==> config.mk <==
export PLATFORM = asap7
export DESIGN_NAME = wave_capture
export DESIGN_NICKNAME = d
export VERILOG_FILES = /design/src/rtl/wave_capture.sv
export SDC_FILE = /design/constraint.sdc
export NUM_CORES = 1
export LEC_CHECK = 0
export ABC_AREA = 1
export BUFFER_PORTS_ARGS = -buffer_cell BUFx3_ASAP7_75t_R
export CELL_PAD_IN_SITES_DETAIL_PLACEMENT = 2
export CELL_PAD_IN_SITES_GLOBAL_PLACEMENT = 2
export CORE_MARGIN = 2
export CORE_UTILIZATION = 29
export CORNER = TC
export CTS_CLUSTER_SIZE = 25
export DETAILED_ROUTE_END_ITERATION = 8
export GPL_ROUTABILITY_DRIVEN = 0
export HOLD_SLACK_MARGIN = 6.0
export PLACE_DENSITY = 0.79
export SYNTH_ARGS = -nofsm -noshare
export SYNTH_HDL_FRONTEND = slang
export SYNTH_SLANG_ARGS = --single-unit
==> constraint.sdc <==
# times in ps, capacitances in fF
create_clock -name clk -period 270 [get_ports clk]
set_clock_uncertainty 5 [all_clocks]
set_input_delay 40.5 -clock clk [delete_from_list [all_inputs] [get_ports clk]]
set_output_delay 40.5 -clock clk [all_outputs]
set_load 5 [all_outputs]
==> src/rtl/wave_capture.sv <==
// Zero-crossing triggered waveform capture into a double-buffered display RAM.
// One frame of 2^ADDR_WIDTH samples is written per trigger, then handed to the display.
module wave_capture #(
  parameter int ADDR_WIDTH = 8
) (
  input  logic                  clk,
  input  logic                  reset,
  input  logic                  new_sample_ready,
  input  logic [15:0]           new_sample_in,
  input  logic                  wave_display_idle,
  output logic [ADDR_WIDTH:0]   write_address,
  output logic                  write_enable,
  output logic [7:0]            write_sample,
  output logic                  read_index
);

  typedef enum logic [1:0] {
    ARMED,
    ACTIVE,
    WAIT
  } state_t;

  localparam logic [ADDR_WIDTH-1:0] LAST_COUNT = '1;

  state_t                state;
  state_t                state_next;
  logic [ADDR_WIDTH-1:0] count;
  logic [ADDR_WIDTH-1:0] count_next;
  logic [15:0]           prev_sample;
  logic                  read_index_next;
  logic                  crossing;

  // Negative-to-non-negative transition between consecutive strobed samples.
  assign crossing = new_sample_ready & prev_sample[15] & ~new_sample_in[15];

  // NOTE: non-blocking assignments keep every register sampling pre-edge values.
  always_ff @(posedge clk or posedge reset) begin
    if (reset) begin
      state       <= ARMED;
      count       <= '0;
      prev_sample <= '0;
      read_index  <= 1'b0;
    end else begin
      state      <= state_next;
      count      <= count_next;
      read_index <= read_index_next;
      if (new_sample_ready) begin
        prev_sample <= new_sample_in;
      end
    end
  end

  // NOTE: defaults assigned first so no path leaves a variable unassigned (no latches).
  always_comb begin
    state_next      = state;
    count_next      = count;
    read_index_next = read_index;
    case (state)
      ARMED: begin
        if (crossing) begin
          state_next = ACTIVE;
          count_next = '0;
        end
      end
      ACTIVE: begin
        if (new_sample_ready) begin
          count_next = count + 1'b1;
          if (count == LAST_COUNT) begin
            state_next = WAIT;
          end
        end
      end
      WAIT: begin
        if (wave_display_idle) begin
          read_index_next = ~read_index;
          state_next      = ARMED;
        end
      end
      default: begin
        state_next = ARMED;
      end
    endcase
  end

  // Capture always targets the half the display is not reading.
  assign write_enable  = (state == ACTIVE) & new_sample_ready;
  assign write_address = {~read_index, count};
  assign write_sample  = {~new_sample_in[15], new_sample_in[14:8]};

endmodule

# == Word-level counts from Yosys, hierarchy flattened ==
# Cells that the tools add are included.
# word_totals
ff_bits,27
inputBits,20
output_inout_bits,19
word_cells,30
# classes
addsub,1
n_eq_ne,7
n_mux,8
n_bitwise,5
n_reduce_logical,5
# ops
operator,count
2-to-1 mux 8 bit,2
case mux 8 bit (2 select lines),1
adder 8 x 1 -> 8 bit (second input constant),1
== test 8 bit (second input constant),1
2-to-1 mux 2 bit,4
inequality test 2 bit (second input constant),4
case mux 2 bit (3 select lines),1
AND reduction 4 bit,1
bitwise AND 1 bit,3
AND reduction 3 bit,1
== test 2 x 1 -> 1 bit (second input constant),1
== test 2 bit (second input constant),1
logical NOT 2 bit,1
NOT 1 bit,2
AND reduction 2 bit,1
nonzero test 2 bit,1

# == Longest topological paths before layout ==
# Gate-level depths: netlist (run 1).
# logic_depth
word_depth,4
depth_mapped,7
depth_no_buf,6

# == Worst setup path after synthesis (run 1) ==
# OpenSTA, ideal clock, no wires.
# synth_timing
path_kind,register -> register
startpoint,reg count[0]
endpoint,reg count[7]
setup_time_ps,27.6
t_arrival_ps,191.4
required_time_ps,237.4
path_slack_ps,46.0
stages_incl_launch_ff,7
path_buffers,0
period_less_slack_ps,224.0
cell_sequence,DFFASRHQNx1 -> NOR2x2 -> NAND2x1 -> NOR2x1 -> AOI21x1 -> NAND2x1 -> OAI21x1
# synth_via
elab_chain_cells,3
# synth_rtl
item,line_no,rtl
"start, declared",27,logic [ADDR_WIDTH-1:0] count;
"start signal, assigned",45,count <= count_next;
adder 8 x 1 -> 8 bit,67,count_next = count + 1'b1;
2-to-1 mux 8 bit,66,if (new_sample_ready) begin
case mux 8 bit (2 select lines),58,case (state)
# No other way between the ends. The select of a mux whose other input is x is not followed.
# A chain may end at the register's enable or synchronous reset.

# == Worst setup path after layout (run 1) ==
# layout_timing
startpoint,reg state[0]
endpoint,out write_enable
# layout_via
elab_chain_cells,2
# layout_rtl
item,line_no,rtl
"start, declared",25,state_t state;
"start signal, assigned",44,state <= state_next;
== test 2 x 1 -> 1 bit,86,assign write_enable = (state == ACTIVE) & new_sample_ready;
bitwise AND 1 bit,86,
"end, declared",12,"output logic write_enable,"
# No other way between the ends.

==> results of run 1 <==
## cell usage after synthesis, drive strengths merged
master and count:
AND2 1, AND3 3, AND4 1, AO21 9, AO31 1, AOI21 5, BUF 9, DFFASRHQN 12
INV 20, NAND2 10, NAND3 1, NOR2 15, OA21 3, OAI21 8, OR3 1, OR4 1
TIEHI 1, XOR2 1
## layer usage
layer / vias to the layer above / global-route usage, % / share of wire, %
M5: 2 / 2.31 / 11
M1: 347 / - / -
M7: - / 0 / 0
M6: 0 / 0.0559 / 0
M3: 35 / 5.78 / 44
M2: 462 / 5.91 / 37
M4: 28 / 1.16 / 8.1
## per-stage QoR
stage | cell area (um^2) | cells | hold WS (ps)
finish | 15.6 | 172 | 9.87
global route | 15.6 | 172 | 8.52
CTS | 15.6 | 172 | 10.6
detailed placement | 15.2 | 168 | 62.0
global placement | 15.2 | 168 | 61.4
floorplan | 13.0 | 113 | 39.1
## layout make-up
| type | count | area [um^2] |
|---|---|---|
| multi-input combinational | 60 | 6.28 |
| tap | 46 | 1.34 |
| timing repair buffer | 18 | 1.57 |
| tie | 12 | 0.525 |
| fill | 268 | 24.7 |
| clock buffer | 4 | 0.394 |
| inverter | 20 | 0.919 |
| sequential | 12 | 4.55 |
## registers in the layout, summed over array words and instances (netlist names)
register     cells
prev_sample      1
count            8
read_index       1
state            2
## worst paths after layout
path                                        startpoint                          end  slack [ps]  cells past startpoint
setup / recovery                  state[0]$_DFFE_PP0P_                 write_enable          15                      3
hold reg to reg            prev_sample[15]$_DFFE_PP0P_  prev_sample[15]$_DFFE_PP0P_          69                      2
min in group clk                     new_sample_in[15]  prev_sample[15]$_DFFE_PP0P_          13                      2
setup reg to reg                  state[1]$_DFFE_PP0P_         count[4]$_DFFE_PP0P_          29                      5
hold / removal                                   reset  prev_sample[15]$_DFFE_PP0P_          10                      2
max in group asynchronous                        reset       read_index$_DFFE_PP0P_         226                      2
## cells by family after synthesis
family	share of synthesized area [%]
flops	36.3
simple gates	26.2
compound gates	22.7
buf+inv	13.2
xor+xnor	1.28
other cells	0.349
## worst register-to-register path: stages (launching register included)
cell	delay (ps)
DFFASRHQNx1	90
AND2x4	37
AOI21x1	21
NAND2x2	27
OA21x2	36
NOR2x2	9
## power groups by stage
stage	Sequential, mW	Combinational [mW]	Clock, mW
5_1_grt	0.0743	0.129	0.0457
6_report	0.0730	0.122	0.0422
4_1_cts	0.0733	0.124	0.0436
3_5_place_dp	0.0746	0.124	0
2_1_floorplan	0.0731	0.0981	0
3_3_place_gp	0.0740	0.123	0
==> flow_metrics.env, run 1 <==
export IMPL_status="completed"
export IMPL_first_global_vias=887
export IMPL_dieWidth_um=10.6
export IMPL_start_util_pct=31.1
export IMPL_wl_per_cell_um=1.51
export IMPL_wl_m4_um=21
export IMPL_nets=147
export IMPL_p_sw_mw=0.110
export IMPL_m3_length_um=114
export IMPL_ir_worst_vdd_mv=2.81
export IMPL_cp_arrival_ps=209
export IMPL_seq_power_share_pct=30.8
export IMPL_track_usage_pct=3.08
export IMPL_rows=23
export IMPL_critPathSlowestCell="DFFASRHQNx1"
export IMPL_setup_tns_final_ps=0
export IMPL_dpl_hpwl_um=225
export IMPL_period_minus_slack_ps=255
export IMPL_yosysUniqueCellTypes=22
export IMPL_ys_ff_latch=12
export IMPL_critical_path_class="flop to output pin"
export IMPL_rsz0062_at_grt="no"
export IMPL_ctsResizeCount=0
export IMPL_power_leakage_nw=11.3
export IMPL_portBuffers=16
export IMPL_path_clk_slew_ps=24
export IMPL_fin_total_pwr_mw=0.237
export IMPL_final_common_cell="INVx1"
export IMPL_grt_overflow=0
export IMPL_synth_area_leaders="DFFASRHQNx1 36%, NOR2x1 8.4%, OAI21x1 7.5%"
export IMPL_final_util_pct=38.7
export IMPL_path_buf_inv=2
export IMPL_setup_ws_ps=15.3
export IMPL_crit_chain="INVx1, AND3x1, BUFx3"
export IMPL_syn_area_um2=12.5
export IMPL_place_ws_ps=27.7
export IMPL_postCtsSetupBuffers=0
export IMPL_drtAntennaViolNets=0
export IMPL_drt_iter0_drc=7
export IMPL_diodes=0
export IMPL_cts_root_buffer="BUFx2"
export IMPL_grt_pass1_wl_um=436
export IMPL_power_internal_mw=0.126
export IMPL_min_path_type="input port to asynchronous set/reset pin"
export IMPL_avgViaCountPerCell=5.08
export IMPL_area_growth_pct=24.4
export IMPL_ctsHtreeMaxLevel=1
export IMPL_setup_viol=0
export IMPL_fmax_ghz=3.93
export IMPL_drc=0
export IMPL_path_delay_family="flip-flops"
export IMPL_clockBufferDepth=2
export IMPL_cts_hold_buf=0
export IMPL_final_max_slew_violation_count=0
export IMPL_cp_max_fo=5
export IMPL_synth_seq_area_share_pct=36.3
export IMPL_cap_viol_max_count=0
export IMPL_pwr_share_comb_pct=51.4
export IMPL_top_level_ports=39
export IMPL_core_region_area_um2=40.2
export IMPL_clk_latency_ps=41
export IMPL_wl_m2_um=95
export IMPL_required_ps=225
export IMPL_syn_area_per_cell_um2=0.123
export IMPL_worst_pin_slew_ps=101
export IMPL_totalWireLength_um=259
export IMPL_post_route_period_util_pct=94.3
export IMPL_synth_top_area_share_pct=36.3
export IMPL_dieArea_um2=112
export IMPL_max_slew_margin_rel_pct=68.4
export IMPL_cts_sinks=12
export IMPL_cp_end_kind="output pin"
export IMPL_drt_first_pass_iters=2
export IMPL_swShare_pct=46.6
export IMPL_grt_start_max_net_pins=13
export IMPL_die_height_um=10.6
export IMPL_crit_path_max_incr_delay_ps=82
export IMPL_cts_tree="done"
export IMPL_synthCells=102
export IMPL_clkPwrFrac_pct=17.8
export IMPL_start_kind="flop"
export IMPL_layout_drive_gt1_share_pct=26.2
export IMPL_hold_viol=0
export IMPL_final_cell_mix="19 x INVx1, 18 x BUFx3, 12 x NOR2x1, 12 x DFFASRHQNx1, 12 x TIEHIx1"
export IMPL_via_count=874
export IMPL_synth_warnings=1
export IMPL_yosysTopAreaCell="DFFASRHQNx1"
export IMPL_power_density_mw_per_mm2=15200
export IMPL_cts_buffers_inserted=3
Power figures use the tool's default switching activity.
==> inputs of run 2 (changes only) <==
--- a/config.mk
+++ b/config.mk
@@ -9,6 +9,7 @@
 export BUFFER_PORTS_ARGS = -buffer_cell BUFx3_ASAP7_75t_R
 export CELL_PAD_IN_SITES_DETAIL_PLACEMENT = 2
 export CELL_PAD_IN_SITES_GLOBAL_PLACEMENT = 2
+export CORE_ASPECT_RATIO = 1.5
 export CORE_MARGIN = 2
 export CORE_UTILIZATION = 29
 export CORNER = TC
==> run 2 against run 1 <==
- via count up 1.7%
- first-iteration DRC count is 86% higher
- cell area grew 2.2%
- register-to-register slack lost 3 ps
- non-clock buffer count increased by 2
- final cell count up 7.6%
- largest power group unchanged
==> flow_metrics.env, run 2 (synthesis results as in run 1) <==
export IMPL_ctsResizeCount=0
export IMPL_grt_start_max_net_pins=13
export IMPL_worst_pin_slew_ps=104
export IMPL_die_height_um=12.0
export IMPL_wl_per_cell_um=1.43
export IMPL_critical_path_class="flop to output pin"
export IMPL_hold_slack_ps=13.0
export IMPL_period_minus_slack_ps=254
export IMPL_first_global_vias=971
export IMPL_drtAntennaViolNets=0
export IMPL_cap_viol_max_count=0
export IMPL_final_cell_mix="20 x BUFx3, 19 x INVx1, 12 x NOR2x1, 12 x DFFASRHQNx1, 12 x TIEHIx1"
export IMPL_regMostFlops="count"
export IMPL_required_ps=225
export IMPL_hold_viol=0
export IMPL_min_path_type="input port to asynchronous set/reset pin"
export IMPL_critPathSlowestCell="DFFASRHQNx1"
export IMPL_reg2reg_slack_ps=26
export IMPL_dpl_hpwl_um=232
export IMPL_layout_drive_gt1_share_pct=26.8
export IMPL_start_kind="flop"
export IMPL_wl_m4_um=11
export IMPL_post_route_period_util_pct=94.0
export IMPL_dieWidth_um=9.37
export IMPL_grt_pass1_wl_um=450
export IMPL_rsz0062_at_grt="no"
export IMPL_cts_root_buffer="BUFx2"
export IMPL_drt_iter0_drc=13
export IMPL_totalWireLength_um=265
export IMPL_clockBufferDepth=2
export IMPL_largest_register_ffs=8
export IMPL_drc=0
export IMPL_top_level_ports=39
export IMPL_avgViaCountPerCell=4.81
export IMPL_ctsHtreeMaxLevel=1
export IMPL_cp_end_kind="output pin"
export IMPL_start_util_pct=30.2
export IMPL_track_usage_pct=3.14
export IMPL_cts_buffers_inserted=3
export IMPL_m3_length_um=149
export IMPL_cp_max_fo=5
export IMPL_postCtsSetupBuffers=0
export IMPL_path_delay_family="flip-flops"
export IMPL_ir_worst_vdd_mv=4.00
export IMPL_placed_area_um2=15.7
export IMPL_cts_hold_buf=0
export IMPL_core_region_area_um2=41.4
export IMPL_nets=149
export IMPL_crit_path_max_incr_delay_ps=81
export IMPL_crit_chain="INVx1, AND3x1, BUFx3"
export IMPL_largest_registers="count (8), state (2)"
export IMPL_cp_arrival_ps=208
export IMPL_diodes=0
export IMPL_r2r_cells=5
export IMPL_path_buf_inv=2
export IMPL_area_growth_pct=27.2
export IMPL_setup_tns_final_ps=0
export IMPL_wl_m2_um=85
export IMPL_dp_cells=182
export IMPL_fill_cells=284
export IMPL_layout_cells_non_filler=185
export IMPL_clk_latency_ps=41
export IMPL_fmax_ghz=3.94
export IMPL_cts_tree="done"
export IMPL_max_slew_margin_rel_pct=67.4
export IMPL_path_clk_slew_ps=22
export IMPL_grt_overflow=0
export IMPL_final_common_cell="BUFx3"
export IMPL_power_density_mw_per_mm2=14500
export IMPL_dieArea_um2=113
export IMPL_final_max_slew_violation_count=0
export IMPL_cts_sinks=12
export IMPL_rr_endpoint="count[1]$_DFFE_PP0P_"
export IMPL_final_area_um2=15.9
export IMPL_drt_first_pass_iters=2
export IMPL_via_count=889
export IMPL_status="completed"
export IMPL_setup_viol=0
export IMPL_power_leakage_nw=11.3
export IMPL_portBuffers=16
export IMPL_rows=29
export IMPL_regToRegStartpoint="state[1]$_DFFE_PP0P_"
==> run 2: per-layer routing <==
metal,share of wire (%),global-route usage (%),up-vias
M7,0,0,-
M6,0,0.0554,0
M5,7.2,2.15,2
M4,4.2,0.861,27
M3,56,6.91,27
M2,32,5.22,483
M1,-,-,350
==> run 2: metrics by stage <==
stage               power [mW]  utilization [%]  setup slack [ps]
floorplan                0.171                -              46.0
global placement         0.203             37.9              34.0
detailed placement       0.206             37.9              31.6
CTS                      0.235             38.5              13.3
global route             0.243             38.5              7.79
finish                   0.231             38.5              16.2
==> run 2: worst max-delay path by stage <==
stage                               startpoint                    to  slack (ps)  depth (start not counted)
after floorplan           count[0]$_DFFE_PP0P_  count[7]$_DFFE_PP0P_          46                          6
after global placement    state[1]$_DFFE_PP0P_  count[1]$_DFFE_PP0P_          34                          5
after detailed placement  state[1]$_DFFE_PP0P_  count[1]$_DFFE_PP0P_          32                          5
after CTS                 state[0]$_DFFE_PP0P_          write_enable          13                          3
after global routing      state[0]$_DFFE_PP0P_          write_enable           8                          3
final                     state[0]$_DFFE_PP0P_          write_enable          16                          3
==> run 2: worst reg2reg max path: stages (launching register included) <==
cell and delay (ps):
DFFASRHQNx1 90, AND2x4 37, AOI21x1 22, NAND2x2 28
OA21x2 36, NOR2x2 10
==> run 2: layout make-up <==
class / count / area, um^2 / share of cell area, %
clock buffer: 3 / 0.219 / 1.37
tap: 58 / 1.69 / 10.6
inverter: 20 / 0.919 / 5.76
timing repair buffer: 20 / 1.75 / 11.0
tie: 12 / 0.525 / 3.29
multi-input combinational: 60 / 6.28 / 39.4
sequential: 12 / 4.55 / 28.5
==> run 2: power breakdown <==
part	leakage, nW	switching [mW]	total [mW]	internal [mW]
clock	0.205	0.0170	0.0285	0.0115
combinational	9.28	0.0784	0.132	0.0532
sequential	1.86	0.0164	0.0710	0.0546
==> inputs of run 3 (changes only) <==
--- a/config.mk
+++ b/config.mk
@@ -17,6 +17,7 @@
 export DETAILED_ROUTE_END_ITERATION = 8
 export GPL_ROUTABILITY_DRIVEN = 0
 export HOLD_SLACK_MARGIN = 6.0
+export MAX_ROUTING_LAYER = M5
 export PLACE_DENSITY = 0.79
 export SYNTH_ARGS = -nofsm -noshare
 export SYNTH_HDL_FRONTEND = slang
==> run 3 against run 2 <==
- final cell count stayed put
- clock power hardly changed
- via count is 3.3% lower
- cell area stayed put
- largest power group unchanged
- die area stayed put
==> flow_metrics.env, run 3 (synthesis results as in run 1) <==
export IMPL_status="completed"
export IMPL_largest_registers="count (8), state (2)"
export IMPL_ir_worst_vdd_mv=4.17
export IMPL_dpl_hpwl_um=233
export IMPL_first_global_vias=969
export IMPL_max_slew_margin_rel_pct=67.5
export IMPL_final_area_um2=15.9
export IMPL_fmax_ghz=3.94
export IMPL_regMostFlops="count"
export IMPL_clk_latency_ps=41
export IMPL_wl_per_cell_um=1.42
export IMPL_cts_tree="done"
export IMPL_hold_slack_ps=13.5
export IMPL_rows=29
export IMPL_drc=0
export IMPL_path_buf_inv=2
export IMPL_critical_path_class="flop to output pin"
export IMPL_power_leakage_nw=11.3
export IMPL_ctsHtreeMaxLevel=1
export IMPL_start_util_pct=30.2
export IMPL_top_level_ports=39
export IMPL_post_route_period_util_pct=94.0
export IMPL_worst_pin_slew_ps=104
export IMPL_track_usage_pct=4.05
export IMPL_ctsResizeCount=0
export IMPL_period_minus_slack_ps=254
export IMPL_avgViaCountPerCell=4.65
export IMPL_grt_pass1_wl_um=444
export IMPL_dieArea_um2=113
export IMPL_via_count=860
export IMPL_m3_length_um=148
export IMPL_cp_max_fo=5
export IMPL_area_growth_pct=27.2
export IMPL_setup_tns_final_ps=0
export IMPL_placed_area_um2=15.7
export IMPL_cts_sinks=12
export IMPL_regArea_um2=4.55
export IMPL_cts_buffers_inserted=3
export IMPL_cap_viol_max_count=0
export IMPL_portBuffers=16
export IMPL_largest_register_ffs=8
export IMPL_totalWireLength_um=263
export IMPL_cp_end_kind="output pin"
export IMPL_grt_start_max_net_pins=13
export IMPL_cp_arrival_ps=208
export IMPL_setup_ws_ps=16.1
export IMPL_wl_m2_um=82
export IMPL_clockBufferDepth=2
export IMPL_path_clk_slew_ps=21
export IMPL_hold_viol=0
export IMPL_grt_overflow=0
export IMPL_required_ps=225
export IMPL_power_density_mw_per_mm2=14500
export IMPL_dieWidth_um=9.37
export IMPL_crit_chain="INVx1, AND3x1, BUFx3"
export IMPL_multi_input_area_um2=6.28
export IMPL_rsz0062_at_grt="no"
export IMPL_cts_root_buffer="BUFx2"
export IMPL_path_delay_family="flip-flops"
export IMPL_cts_hold_buf=0
export IMPL_core_region_area_um2=41.4
export IMPL_diodes=0
export IMPL_drt_first_pass_iters=2
export IMPL_crit_path_max_incr_delay_ps=81
export IMPL_critPathSlowestCell="DFFASRHQNx1"
export IMPL_die_height_um=12.0
export IMPL_layout_drive_gt1_share_pct=26.8
export IMPL_final_common_cell="BUFx3"
export IMPL_place_ws_ps=31.5
export IMPL_fill_cells=283
export IMPL_postCtsSetupBuffers=0
export IMPL_nets=149
export IMPL_setup_viol=0
export IMPL_drt_iter0_drc=20
export IMPL_min_path_type="input port to asynchronous set/reset pin"
export IMPL_drtAntennaViolNets=0
export IMPL_start_kind="flop"
export IMPL_final_max_slew_violation_count=0
export IMPL_final_cell_mix="20 x BUFx3, 19 x INVx1, 12 x NOR2x1, 12 x DFFASRHQNx1, 12 x TIEHIx1"
export IMPL_wl_m4_um=12
run 3: final timing paths:
check | startpoint | to | slack (ps) | depth (start not counted)
worst max-delay path | state[0]$_DFFE_PP0P_ | write_enable | 16 | 3
worst max register to register | state[1]$_DFFE_PP0P_ | count[1]$_DFFE_PP0P_ | 25 | 5
worst min-delay path | reset | count[4]$_DFFE_PP0P_ | 14 | 2
max in group asynchronous | reset | count[6]$_DFFE_PP0P_ | 224 | 2
worst min register to register | prev_sample[15]$_DFFE_PP0P_ | prev_sample[15]$_DFFE_PP0P_ | 69 | 2
min in group clk | new_sample_in[15] | prev_sample[15]$_DFFE_PP0P_ | 14 | 2
run 3: per-layer routing:
| layer | vias up | global-route usage [%] | share of wire (%) |
|---|---|---|---|
| M6 | 0 | - | 0 |
| M5 | 0 | 2.15 | 7.2 |
| M2 | 458 | 4.93 | 31 |
| M7 | - | - | 0 |
| M1 | 350 | - | - |
| M3 | 24 | 6.96 | 56 |
| M4 | 28 | 1.00 | 4.6 |
run 3: area by class of cell:
| type | count | area share, % |
|---|---|---|
| tap | 58 | 10.6 |
| tie | 12 | 3.29 |
| timing repair buffer | 20 | 11.0 |
| inverter | 20 | 5.76 |
| sequential | 12 | 28.5 |
| clock buffer | 3 | 1.37 |
| multi-input combinational | 60 | 39.4 |
run 3: stage by stage:
stage                     utilization [%]  total power, mW  cells
after CTS                            38.5            0.235    185
final                                38.5            0.231    185
after detailed placement             37.9            0.206    182
after floorplan                         -            0.171    113
after global routing                 38.5            0.243    185
after global placement               37.9            0.203    182
run 3: power by group:
part           switching [mW]  internal [mW]
sequential             0.0164         0.0547
combinational          0.0783         0.0532
clock                  0.0167         0.0115
